<file path="config.mk">
export PLATFORM = ihp-sg13g2
export DESIGN_NAME = fixed_point_divider
export DESIGN_NICKNAME = d
export VERILOG_FILES = /design/src/rtl/fixed_point_divider.sv
export SDC_FILE = /design/constraint.sdc
export NUM_CORES = 1
export LEC_CHECK = 0
export BUFFER_PORTS_ARGS = -buffer_cell sg13g2_buf_2
export CAP_MARGIN = 20
export CORE_MARGIN = 25
export CORE_UTILIZATION = 58
export CTS_BUF_LIST = sg13g2_buf_4
export CTS_CLUSTER_DIAMETER = 80
export DETAILED_ROUTE_END_ITERATION = 16
export HOLD_SLACK_MARGIN = 0.05
export PLACE_DENSITY = 0.87
export SYNTH_ARGS = -nofsm -noshare
export SYNTH_HDL_FRONTEND = slang
export SYNTH_SLANG_ARGS = --single-unit
</file>
<file path="constraint.sdc">
create_clock -name i_clk -period 7 [get_ports i_clk]
set_clock_uncertainty 0.05 [all_clocks]
set_input_delay 2.1 -clock i_clk [delete_from_list [all_inputs] [get_ports i_clk]]
set_output_delay 2.1 -clock i_clk [all_outputs]
set_load 0.01 [all_outputs]
</file>
<file path="src/rtl/fixed_point_divider.sv">
// Sequential signed fixed-point divider (restoring shift-subtract, one quotient bit per clock).
// Saturation and divide-by-zero handling match the saturating Q-format multiplier.
module fixed_point_divider #(
   parameter int N    = 16,
   parameter int FRAC = N / 2
) (
   input  logic         i_clk,
   input  logic         i_rst,
   input  logic         i_start,
   input  logic [N-1:0] i_a,
   input  logic [N-1:0] i_b,
   output logic         o_busy,
   output logic         o_done,
   output logic [N-1:0] o_result,
   output logic         o_div_zero
);

   localparam int DW = N + FRAC;
   localparam int CW = $clog2(DW + 1);

   localparam logic [N-1:0]  ZERO_N   = {N{1'b0}};
   localparam logic [N-1:0]  ONE_N    = {{(N-1){1'b0}}, 1'b1};
   localparam logic [N-1:0]  MAX_POS  = {1'b0, {(N-1){1'b1}}};
   localparam logic [N-1:0]  MAX_NEG  = {1'b1, {(N-2){1'b0}}, 1'b1};
   localparam logic [CW-1:0] CNT_LOAD = CW'(DW);
   localparam logic [CW-1:0] CNT_ONE  = {{(CW-1){1'b0}}, 1'b1};

   typedef enum logic [1:0] {
      S_IDLE   = 2'd0,
      S_DIVIDE = 2'd1,
      S_FINISH = 2'd2
   } state_t;

   // Magnitude as unsigned; the most negative value maps to 2^(N-1)
   function automatic logic [N-1:0] f_mag(input logic [N-1:0] v);
      if (v[N-1]) begin
         f_mag = ~v + ONE_N;
      end else begin
         f_mag = v;
      end
   endfunction

   state_t          r_state;
   state_t          w_state_nx;
   logic            r_sign;
   logic [N-1:0]    r_bmag;
   logic [DW-1:0]   r_div;
   logic [N-1:0]    r_rem;
   logic [CW-1:0]   r_cnt;
   logic            r_busy;
   logic            r_done;
   logic [N-1:0]    r_result;
   logic            r_div_zero;

   logic            w_a_zero;
   logic            w_b_zero;
   logic            w_short;
   logic [N:0]      w_rem_sh;
   logic            w_ge;
   logic [N-1:0]    w_rem_sub;
   logic            w_q_over;
   logic            w_busy_nx;
   logic            w_done_nx;
   logic [N-1:0]    w_result_nx;
   logic            w_div_zero_nx;

   assign w_a_zero  = (i_a == ZERO_N);
   assign w_b_zero  = (i_b == ZERO_N);
   assign w_short   = w_a_zero | w_b_zero;
   assign w_rem_sh  = {r_rem, r_div[DW-1]};
   assign w_ge      = (w_rem_sh >= {1'b0, r_bmag});
   // Remainder after a successful subtract is below |B|, so N bits suffice
   assign w_rem_sub = w_rem_sh[N-1:0] - r_bmag;
   assign w_q_over  = |r_div[DW-1:N-1];

   // State register
   always_ff @(posedge i_clk or posedge i_rst) begin
      if (i_rst) begin
         r_state <= S_IDLE;
      end else begin
         r_state <= w_state_nx;
      end
   end

   // Next-state logic
   always_comb begin
      w_state_nx = r_state;
      case (r_state)
         S_IDLE: begin
            if (i_start && !w_short) begin
               w_state_nx = S_DIVIDE;
            end else begin
               w_state_nx = S_IDLE;
            end
         end
         S_DIVIDE: begin
            if (r_cnt == CNT_ONE) begin
               w_state_nx = S_FINISH;
            end else begin
               w_state_nx = S_DIVIDE;
            end
         end
         S_FINISH: w_state_nx = S_IDLE;
         default:  w_state_nx = S_IDLE;
      endcase
   end

   // Output logic: next values for the registered outputs
   always_comb begin
      w_busy_nx     = (w_state_nx != S_IDLE);
      w_done_nx     = 1'b0;
      w_result_nx   = r_result;
      w_div_zero_nx = r_div_zero;
      case (r_state)
         S_IDLE: begin
            if (i_start && w_b_zero) begin
               w_done_nx     = 1'b1;
               w_div_zero_nx = 1'b1;
               if (w_a_zero) begin
                  w_result_nx = ZERO_N;
               end else if (i_a[N-1]) begin
                  w_result_nx = MAX_NEG;
               end else begin
                  w_result_nx = MAX_POS;
               end
            end else if (i_start && w_a_zero) begin
               w_done_nx     = 1'b1;
               w_div_zero_nx = 1'b0;
               w_result_nx   = ZERO_N;
            end else begin
               w_done_nx = 1'b0;
            end
         end
         S_FINISH: begin
            w_done_nx     = 1'b1;
            w_div_zero_nx = 1'b0;
            if (w_q_over) begin
               w_result_nx = r_sign ? MAX_NEG : MAX_POS;
            end else if (r_sign) begin
               w_result_nx = ~r_div[N-1:0] + ONE_N;
            end else begin
               w_result_nx = r_div[N-1:0];
            end
         end
         default: begin
            w_done_nx = 1'b0;
         end
      endcase
   end

   // Output registers
   always_ff @(posedge i_clk or posedge i_rst) begin
      if (i_rst) begin
         r_busy     <= 1'b0;
         r_done     <= 1'b0;
         r_result   <= ZERO_N;
         r_div_zero <= 1'b0;
      end else begin
         r_busy     <= w_busy_nx;
         r_done     <= w_done_nx;
         r_result   <= w_result_nx;
         r_div_zero <= w_div_zero_nx;
      end
   end

   // Datapath: operand capture and one restoring iteration per DIVIDE cycle
   always_ff @(posedge i_clk or posedge i_rst) begin
      if (i_rst) begin
         r_sign <= 1'b0;
         r_bmag <= ZERO_N;
         r_div  <= {DW{1'b0}};
         r_rem  <= ZERO_N;
         r_cnt  <= {CW{1'b0}};
      end else if (r_state == S_IDLE && i_start && !w_short) begin
         r_sign <= i_a[N-1] ^ i_b[N-1];
         r_bmag <= f_mag(i_b);
         r_div  <= {f_mag(i_a), {FRAC{1'b0}}};
         r_rem  <= ZERO_N;
         r_cnt  <= CNT_LOAD;
      end else if (r_state == S_DIVIDE) begin
         r_rem  <= w_ge ? w_rem_sub : w_rem_sh[N-1:0];
         r_div  <= {r_div[DW-2:0], w_ge};
         r_cnt  <= r_cnt - CNT_ONE;
      end else begin
         r_cnt  <= r_cnt;
      end
   end

   assign o_busy     = r_busy;
   assign o_done     = r_done;
   assign o_result   = r_result;
   assign o_div_zero = r_div_zero;

endmodule
</file>
==> reports/results.md, run 1 <==
| Parameter | This run | Unit |
| --- | --- | --- |
| Fmax | 248.5 | MHz |
| Final critical path time including I/O delays and setup | 4023 | ps |
| Cts-stage hold buffer count | 0 | - |
| Number of max-fanout violations in the final report | 1 | - |
| Clock transition at the registers of the reported paths | 50 | ps |
| Net Count, Synth | 751 | - |
| Maximum number of pins on one net before global-route repair | 17 | - |
| H-tree Lvls | 4 | - |
| Sort of element at the start of the critical path | primary input | - |
| Average vias per placed instance | 6.835 | - |
| Clock tree buffer depth | 2 | - |
| Finish-stage setup viols | 0 | - |
| Portion of the post-synthesis area used by sequential elements | 40.32 | % |
| Overall fraction of global-route tracks in use | 8.460 | % |
| Power density normalized to cell area | 200.1 | mW/mm^2 |
| Antenna diodes | 0 | - |
| Status | finished with violations | - |
| Growth of design area from synthesis to finish | 6.873 | % |
| Area of the core region | 0.01684 | mm^2 |
| Final RePlAce weighted congestion | 0.4863 | - |
| Pre-CTS worst setup slack | 2717 | ps |
| Routed via count | 5,420 | - |
| Source-to-sink clock delay at the later pin of the worst-skew pair | 290 | ps |
| Number of nets in the layout | 817 | - |
| Max FO, Critical Path | 8 | - |
| Number of unique standard cell types used by synthesis | 34 | - |
| Clock Root Buffer | sg13g2_buf_4 | - |
| Largest voltage drop on the vdd net | 5037 | uV |
| Die outline width | 181.9 | um |
| RSZ-0062 raised after global routing | no | - |
| Area enclosed by the die boundary | 0.03307 | mm^2 |
| Least setup slack across all paths after layout | 2977 | ps |
| Total Routed Length | 20,430 | um |
| Violations in the final reports | max-fanout violations | - |
| CTS resizes | 0 | - |
| Pleak | 430.3 | nW |
| Area of the mapped netlist | 0.01008 | mm^2 |
| Critical path class | primary input to flip-flop | - |
| Number of storage elements in the synthesis netlist | 83 | - |
| Die extent in y | 181.9 | um |
| CTS tree | done | - |
| First-pass GRT wire length | 33,700 | um |
| Proportion of layout cells with a drive suffix above 1 | 10.21 | % |
| Violation count after the first detailed-route iteration | 405 | - |
| Port Buffer Count | 53 | - |
| Number of global-route vias before repair | 5,313 | - |
| Starting density of the core | 59.88 | % |
| Max-slew violation count | 0 | - |
| Number of post-CTS setup repair buffers | 0 | - |
| Initial antenna violation count | 0 | - |
| Placement Cell Area | 0.01046 | mm^2 |
| Number of remaining DRC errors | 0 | - |
| Boundary Pins | 54 | - |
| Post-synthesis average cell area | 14.08 | um^2 |
| Global route overflow | 0 | - |
| Worst min-delay path class | flip-flop to flip-flop | - |
| Final critical-path share of the clock period | 57.48 | % |
| Transition time of the tightest slew-check pin | 476.1 | ps |
| Post-synthesis instance total | 716 | - |
| Inserted Clock Buffers | 17 | - |
| Leading register cell type out of synthesis | sg13g2_dfrbpq_1 | - |
| Data arrival, critical path | 4140 | ps |
| Final-layout setup total negative slack | 0 | ps |
| Length of the first detailed-routing pass in iterations | 4 | - |
| Fin. Hold Viols | 0 | - |
| FP Rows | 34 | - |
| Remaining antenna violation count after routing | 0 | - |
| # Max-Cap Violations | 0 | - |
| Number of filler cells placed in the layout | 874 | - |
| # clock sinks | 83 | - |
| Average wire per standard cell | 25.76 | um |
| Yosys Warn Count | 1 | - |
| Endpoint kind of the worst setup timing path | flip-flop | - |
| Final Cell Area | 0.01078 | mm^2 |
| Worst endpoint required time | 7120 | ps |
| Tapcell count | 0 | - |
| Slew Limit Headroom | 81.01 | % |
| Half-perimeter wire length of the detailed placement result | 16,250 | um |
==> power breakdown <==
| group | total (mW) | internal [mW] | switching (mW) |
|---|---|---|---|
| clock network | 0.206 | 0.0942 | 0.111 |
| registers | 1.08 | 0.928 | 0.153 |
| logic | 0.870 | 0.383 | 0.487 |
| total | 2.16 | 1.41 | 0.751 |
==> flip-flops by register name (all words and copies together), names as in the netlist <==
register and cells:
o_busy 1, o_div_zero 1, r_sign 1, r_state 2
r_div 24, o_result 16, r_rem 16, o_done 1
r_cnt 5, r_bmag 16
==> cells in the final DEF, fill, tap and decap left out, types with 17 or more instances in the layout <==
| master | synthesis | layout |
|---|---|---|
| sg13g2_a21oi_1 | 55 | 55 |
| sg13g2_a22oi_1 | 20 | 20 |
| sg13g2_buf_1 | 50 | 56 |
| sg13g2_buf_2 | 8 | 53 |
| sg13g2_buf_4 | 2 | 17 |
| sg13g2_dfrbpq_1 | 83 | 83 |
| sg13g2_inv_1 | 46 | 59 |
| sg13g2_nand2_1 | 64 | 64 |
| sg13g2_nand2b_1 | 23 | 23 |
| sg13g2_nand3_1 | 46 | 46 |
| sg13g2_nand4_1 | 19 | 19 |
| sg13g2_nor2_1 | 44 | 44 |
| sg13g2_nor2b_1 | 23 | 23 |
| sg13g2_nor3_1 | 24 | 24 |
| sg13g2_o21ai_1 | 69 | 69 |
| sg13g2_or4_1 | 19 | 19 |
| sg13g2_xnor2_1 | 29 | 29 |
==> critical path, cell delays in order <==
cell and delay, ps:
sg13g2_buf_2 80, sg13g2_or4_1 250, sg13g2_or4_1 220, sg13g2_nor4_2 170, sg13g2_nand2_2 120, sg13g2_or4_1 260
sg13g2_nand2_2 70, sg13g2_or3_1 170, sg13g2_buf_1 160, sg13g2_buf_1 150, sg13g2_buf_1 200, sg13g2_mux2_1 190
==> layer usage <==
| metal | wire (um) | track usage, % | share of wire, % | up-vias |
|---|---|---|---|---|
| Metal3 | 8970 | 12.95 | 44 | 249 |
| Metal4 | 1104 | 0.2285 | 5.4 | 0 |
| Metal5 | 0 | 0 | 0 | - |
| Metal1 | - | - | - | 2695 |
| Metal2 | 10350 | 21.66 | 51 | 2476 |
==> logic make-up after synthesis <==
group                     after synthesis  synth area share [%]
and+or+nand+nor                       307                 28.21
AOI/OAI and AO/OA                     169                 16.78
buffers and inverters                 109                 7.665
DFF                                    83                 40.32
xor gates and xnor gates               45                 6.478
muxes                                   3                0.5398
==> area by class of cell <==
class,count,area (um^2),share of cell area (%)
clock inverter,13,70.76,0.6566
clock buffer,17,246.8,2.290
sequential,83,4066,37.73
inverter,47,261.3,2.424
multi-input combinational,524,5245,48.67
timing repair buffer,109,887.2,8.232
==> stage by stage <==
| step | hold WS [ps] | utilization (%) | instances | power [mW] |
|---|---|---|---|---|
| floorplan | 237.3 | - | 716 | 1.737 |
| detailed placement | 243.0 | 62.11 | 763 | 1.937 |
| global route | 287.1 | 63.99 | 793 | 2.303 |
| finish | 255.0 | 63.99 | 793 | 2.157 |
| global placement | 233.0 | 62.11 | 763 | 1.878 |
| CTS | 259.5 | 63.99 | 793 | 2.143 |
==> worst paths after layout <==
kind	startpoint	end	slack (ps)	cells after the start
min in group asynchronous	i_rst	r_div[22]	2010	2
max	i_b[1]	r_bmag[0]	2980	12
max in group asynchronous	i_rst	r_rem[13]	4160	5
max reg2reg	r_div[23]	r_rem[4]	4260	14
min	o_result[15]	o_result[15]	260	2
min reg2reg	o_result[15]	o_result[15]	260	2
==> cell usage after synthesis, types with 3 or more instances <==
cell type         n  area share, %
sg13g2_dfrbpq_1  83             40
sg13g2_buf_1     50            3.6
sg13g2_o21ai_1   69            6.2
sg13g2_nand2b_1  23            2.1
sg13g2_or2_1     15            1.3
sg13g2_nor2_1    44            3.2
sg13g2_nor2b_1   23            2.1
sg13g2_mux2_1     3           0.54
sg13g2_inv_1     46            2.5
sg13g2_or4_1     19            2.7
sg13g2_nor4_2     5            1.1
sg13g2_a221oi_1  16            2.3
sg13g2_xnor2_1   29            4.2
sg13g2_and4_1     3           0.43
sg13g2_a21o_1     7           0.88
sg13g2_buf_2      8           0.72
sg13g2_nand2_1   64            4.6
sg13g2_nor3_1    24            2.2
sg13g2_xor2_1    16            2.3
sg13g2_nand4_1   19            2.1
sg13g2_nand3b_1   4           0.50
sg13g2_a21oi_1   55            4.9
sg13g2_nor4_1     6           0.65
sg13g2_nand3_1   46            4.1
sg13g2_and2_1     7           0.63
sg13g2_a22oi_1   20            2.2
Note: power is estimated with default switching activity, not from simulation.
==> run 2: changes to the inputs <==
--- a/config.mk
+++ b/config.mk
@@ -5,6 +5,7 @@
 export SDC_FILE = /design/constraint.sdc
 export NUM_CORES = 1
 export LEC_CHECK = 0
+export ABC_AREA = 1
 export BUFFER_PORTS_ARGS = -buffer_cell sg13g2_buf_2
 export CAP_MARGIN = 20
 export CORE_MARGIN = 25
@@ -13,7 +14,7 @@
 export CTS_CLUSTER_DIAMETER = 80
 export DETAILED_ROUTE_END_ITERATION = 16
 export HOLD_SLACK_MARGIN = 0.05
-export PLACE_DENSITY = 0.87
+export PLACE_DENSITY = 0.88
 export SYNTH_ARGS = -nofsm -noshare
 export SYNTH_HDL_FRONTEND = slang
 export SYNTH_SLANG_ARGS = --single-unit
==> constraint.sdc (replaced) <==
create_clock -name i_clk -period 4.15 [get_ports i_clk]
set_clock_uncertainty 0.05 [all_clocks]
set_input_delay 1.245 -clock i_clk [delete_from_list [all_inputs] [get_ports i_clk]]
set_output_delay 1.245 -clock i_clk [all_outputs]
set_load 0.01 [all_outputs]
==> run 2 against run 1 <==
Effect of this change:
- the run still ends with max-fanout violations unresolved
- final area is 5.0% lower
- count of clock-buffer cells in the layout stayed put
- die area is 4.3% lower
- cell count is 0.25% lower
- sequential share of layout area is 2.0 points higher
- worst setup slack worse by 2200 ps
- non-clock buffer count is 9 lower
- combinational power is 49% higher
- synthesized cell count is 4.2% lower
- routed wire length is 15% lower
==> reports/results.md, run 2 <==
| Parameter | This run | Unit | Change |
| --- | --- | --- | --- |
| Status | finished with violations | - | unchanged |
| Violations in the final reports | max-fanout violations | - | unchanged |
| Fmax | 293.9 | MHz |  |
| Portion of the post-synthesis area used by sequential elements | 42.88 | % | was 40.32% |
| Worst-case reg-to-reg path depth | 25 | - | was 14 |
| Switching part of the total power | 32.89 | % | was 34.82% |
| Yosys Warn Count | 1 | - | unchanged |
| Power density normalized to cell area | 333.0 | mW/mm^2 | was 200.1 mW/mm^2 |
| Die outline width | 177.9 | um | was 181.9 um |
| Area of the mapped netlist | 0.009484 | mm^2 | was 0.01008 mm^2 |
| Tapcell count | 0 | - | unchanged |
| Max-slew violation count | 0 | - | unchanged |
| Hold-critical path endpoint | r_rem[15] | - | was o_result[15] |
| Family with the most delay on the worst path | simple AND/OR/NAND/NOR gates | - | unchanged |
| Starting density of the core | 59.77 | % | was 59.88% |
| Number of remaining DRC errors | 0 | - | unchanged |
| Average vias per placed instance | 6.004 | - | was 6.835 |
| Final critical path time including I/O delays and setup | 3403 | ps |  |
| Global route overflow | 0 | - | unchanged |
| Number of filler cells placed in the layout | 808 | - | was 874 |
| Area contributors post-synth | sg13g2_dfrbpq_1, sg13g2_nand2_1, sg13g2_o21ai_1 | - | was sg13g2_dfrbpq_1, sg13g2_o21ai_1, sg13g2_a21oi_1 |
| Worst min-delay path class | flip-flop to flip-flop | - | unchanged |
| Largest voltage drop on the vdd net | 5599 | uV | was 5037 uV |
| Leading cell type by number of instances after synthesis | sg13g2_nand2_1 | - | was sg13g2_dfrbpq_1 |
| # clock sinks | 83 | - | unchanged |
| Sequential share of power | 51.7 | % | was 50.1% |
| Final RePlAce weighted congestion | 0.4873 | - | was 0.4863 |
| First-pass GRT wire length | 28,490 | um | was 33,700 um |
| Setup slack on the worst flop-to-flop path | 1570 | ps | was 4260 ps |
| Die extent in y | 177.9 | um | was 181.9 um |
| Growth of design area from synthesis to finish | 7.939 | % | was 6.873% |
| Cell occurring most often along the worst timing path | sg13g2_nor2_2 | - |  |
| Number of nets in the layout | 815 | - | was 817 |
| Half-perimeter wire length of the detailed placement result | 13,860 | um | was 16,250 um |
| Antenna diodes | 0 | - | unchanged |
| Routed via count | 4,749 | - | was 5,420 |
| Number of post-CTS setup repair buffers | 0 | - | unchanged |
| Overall fraction of global-route tracks in use | 7.684 | % | was 8.460% |
| Net Count, Synth | 721 | - | was 751 |
| Post-synthesis instance total | 686 | - | was 716 |
| Delay contributed by the slowest stage of the critical path | 290 | ps | was 260 ps |
| Area enclosed by the die boundary | 0.03164 | mm^2 | was 0.03307 mm^2 |
| Max FO, Critical Path | 8 | - | unchanged |
| Final-layout setup total negative slack | 0 | ps | unchanged |
| CTS tree | done | - | unchanged |
| Data arrival, critical path | 3520 | ps | was 4140 ps |
| Source-to-sink clock delay at the later pin of the worst-skew pair | 290 | ps | about the same |
| Register with the most flip-flops | r_div | - | unchanged |
| Violation count after the first detailed-route iteration | 267 | - | was 405 |
| Clock tree buffer depth | 2 | - | unchanged |
| H-tree Lvls | 4 | - | unchanged |
| Chain of cells forming the critical path | buf_2 > inv_2 > nand3_1 > or2_1 > nor2_2 > nand2b_2 > nor2_2 > nand2b_2 > or2_1 > or3_1 > nor2_2 > nand2b_2 > nor2_2 > nand3_1 > nand2_2 > nor2b_2 > nor2_1 > buf_1 > buf_1 > nand2_1 > nand3_1 | - | was buf_2 > or4_1 > or4_1 > nor4_2 > nand2_2 > or4_1 > nand2_2 > or3_1 > buf_1 > buf_1 > buf_1 > mux2_1 |
| Boundary Pins | 54 | - | unchanged |
| Worst-case hold slack | 246.7 | ps | was 255.0 ps |
| Remaining antenna violation count after routing | 0 | - | unchanged |
| Pleak | 409.2 | nW | was 430.3 nW |
| Post-synthesis average cell area | 13.82 | um^2 | was 14.08 um^2 |
| Main combinational cell family by area after synthesis | simple AND/OR/NAND/NOR gates | - | unchanged |
| Buf/Inv on CP | 4 | - | unchanged |
| Multiplexer fraction of the synthesized cell area | 0.2105 | % | was 0.5398% |
| Initial antenna violation count | 0 | - | unchanged |
| Critical path class | primary input to flip-flop | - | unchanged |
| Finish-stage setup viols | 0 | - | unchanged |
| Capture point of the worst reg-to-reg path | r_rem[0] | - | was r_rem[4] |
| Area of the core region | 0.01587 | mm^2 | was 0.01684 mm^2 |
| Part of the total power dissipated in combinational logic | 38.0 | % | was 40.3% |
| Area fraction in compound gates after synthesis | 11.02 | % | was 16.78% |
| Final critical-path share of the clock period | 81.99 | % |  |
| FP Rows | 33 | - | was 34 |
| Number of unique standard cell types used by synthesis | 36 | - | was 34 |
| Final Cell Area | 0.01024 | mm^2 | was 0.01078 mm^2 |
| Most used standard cells in the synthesized netlist | sg13g2_nand2_1, sg13g2_dfrbpq_1, sg13g2_inv_1, sg13g2_o21ai_1, sg13g2_nor2_1 | - | was sg13g2_dfrbpq_1, sg13g2_o21ai_1, sg13g2_nand2_1, sg13g2_a21oi_1, sg13g2_buf_1 |
| Internal power | 2.288 | mW | was 1.405 mW |
| Switching pwr | 1.121 | mW | was 0.7510 mW |
| Fin. Hold Viols | 0 | - | unchanged |
| Port Buffer Count | 53 | - | unchanged |
| XOR/XNOR Fraction of Synth Area | 7.347 | % | was 6.478% |
| Clock transition at the registers of the reported paths | 40 | ps | was 50 ps |
| Flip-flop count of the largest register after layout | 24 | - | unchanged |
| Placement Cell Area | 0.009919 | mm^2 | was 0.01046 mm^2 |
| Area share of the largest cell type after synthesis | 42.88 | % | was 40.32% |
| Simple logic cell fraction of the synthesized area | 29.90 | % | was 28.21% |
| Total Routed Length | 17,460 | um | was 20,430 um |
| Number of max-fanout violations in the final report | 1 | - | unchanged |
| Part of the power in the clock network | 10.3 | % | was 9.5% |
| Leading register cell type out of synthesis | sg13g2_dfrbpq_1 | - | unchanged |
| Sort of element at the start of the critical path | primary input | - | unchanged |
| Average wire per standard cell | 22.07 | um | was 25.76 um |
| Length of the first detailed-routing pass in iterations | 5 | - | was 4 |
| Number of stages on the worst hold path | 2 | - | unchanged |
| # Max-Cap Violations | 0 | - | unchanged |
| Endpoint kind of the worst setup timing path | flip-flop | - | unchanged |
| CTS resizes | 0 | - | unchanged |
| Yosys top cell by area | sg13g2_dfrbpq_1 | - | unchanged |
| Number of global-route vias before repair | 4,763 | - | was 5,313 |
| RSZ-0062 raised after global routing | no | - | unchanged |
| Most frequent cells in the layout | sg13g2_nand2_1, sg13g2_dfrbpq_1, sg13g2_inv_1, sg13g2_o21ai_1, sg13g2_buf_2 | - | was sg13g2_dfrbpq_1, sg13g2_o21ai_1, sg13g2_nand2_1, sg13g2_inv_1, sg13g2_buf_1 |
| Utilization after layout | 64.52 | % | was 63.99% |
| Slew Limit Headroom | 84.45 | % | was 81.01% |
| Inserted Clock Buffers | 17 | - | unchanged |
| Proportion of layout cells with a drive suffix above 1 | 14.92 | % | was 10.21% |
| Transition time of the tightest slew-check pin | 390.0 | ps | was 476.1 ps |
| Clock Root Buffer | sg13g2_buf_4 | - | unchanged |
| Number of storage elements in the synthesis netlist | 83 | - | unchanged |
| Launch instance of the worst register-to-register path | r_div[23] | - | unchanged |
| Maximum number of pins on one net before global-route repair | 17 | - | unchanged |
| Hold path startpoint | r_rem[15] | - | was o_result[15] |
| Cts-stage hold buffer count | 0 | - | unchanged |
| Worst endpoint required time | 4270 | ps | was 7120 ps |
| Crit-path slowest cell | sg13g2_nor2_1 | - | was sg13g2_or4_1 |
| Most common cell after layout, fill and taps aside | sg13g2_nand2_1 | - | was sg13g2_dfrbpq_1 |
-- run 2: cell types whose count changed after synthesis, sizes merged, moves of 13 or more --
cell	before	now
a21oi	57	39
a221oi	16	0
buf	62	25
inv	47	74
nand2	66	188
nand4	19	1
nor2	45	62
nor2b	23	10
nor3	24	5
or4	19	0
-- run 2: layout make-up --
cell class | instances | area (um^2) | share of cell area [%]
clock inverter | 13 | 70.76 | 0.6912
sequential | 83 | 4066 | 39.72
clock buffer | 17 | 246.8 | 2.410
inverter | 74 | 433.6 | 4.236
timing repair buffer | 100 | 821.9 | 8.029
multi-input combinational | 504 | 4598 | 44.91
-- run 2: metal layers --
layer	part of all wire [%]	routed length, um	GRT usage [%]	vias to the layer above
Metal3	41	7075	11.20	144
Metal1	-	-	-	2450
Metal5	0.023	4	0	-
Metal2	54	9362	20.13	2153
Metal4	5.8	1014	0.5037	2
-- run 2: kinds of logic (layout without fill, tap and decap cells) --
group,after synthesis,after routing
compound gates,111,111
flops,83,83
xor+xnor,48,48
buf+inv,99,204
mux,1,1
simple gates,344,344
-- run 2: power groups by stage --
stage / combinational, mW / clock, mW / sequential [mW]
final: 1.30 / 0.350 / 1.76
after global routing: 1.47 / 0.389 / 1.79
after CTS: 1.29 / 0.355 / 1.76
after detailed placement: 1.28 / 0 / 1.78
after global placement: 1.20 / 0 / 1.76
after floorplan: 1.02 / 0 / 1.74
-- run 2: how the worst max path moves through the flow --
| stage | startpoint | to | slack [ps] | cells past startpoint |
|---|---|---|---|---|
| after detailed placement | i_b[0] | r_div[16] | 490 | 21 |
| after global routing | i_b[0] | r_div[16] | 560 | 21 |
| after CTS | i_b[0] | r_div[16] | 780 | 21 |
| after floorplan | i_a[1] | o_result[2] | 1180 | 22 |
| final | i_b[0] | r_div[16] | 750 | 21 |
| after global placement | i_b[0] | r_div[13] | 630 | 21 |
-- run 2: worst register-to-register path: stages (launching register included) --
cell,delay [ps]
sg13g2_dfrbpq_1,260
sg13g2_nor2_1,100
sg13g2_o21ai_1,160
sg13g2_nand2_1,100
sg13g2_nand2_2,50
sg13g2_nand2_1,70
sg13g2_nand3_1,60
sg13g2_nand3_1,100
sg13g2_nand2_1,70
sg13g2_nand3_1,90
sg13g2_nand2_1,80
sg13g2_nand2_1,60
sg13g2_nand2_1,60
sg13g2_nand2_1,60
sg13g2_nand2_1,70
sg13g2_nand2_1,60
sg13g2_nand2_1,70
sg13g2_nand2_2,70
sg13g2_nand2_1,130
sg13g2_buf_1,170
sg13g2_buf_1,150
sg13g2_buf_1,170
sg13g2_nand2_1,70
sg13g2_nand2_1,40
sg13g2_nand3_1,60
sg13g2_nand2_1,40
-- run 2: stage by stage --
stage          power [mW]  worst slack, ps  instances
4_1_cts             3.406            784.9        791
3_3_place_gp        2.964            629.4        761
5_1_grt             3.649            555.3        791
6_report            3.409            747.3        791
3_5_place_dp        3.054            490.7        761
2_1_floorplan       2.766             1185        686
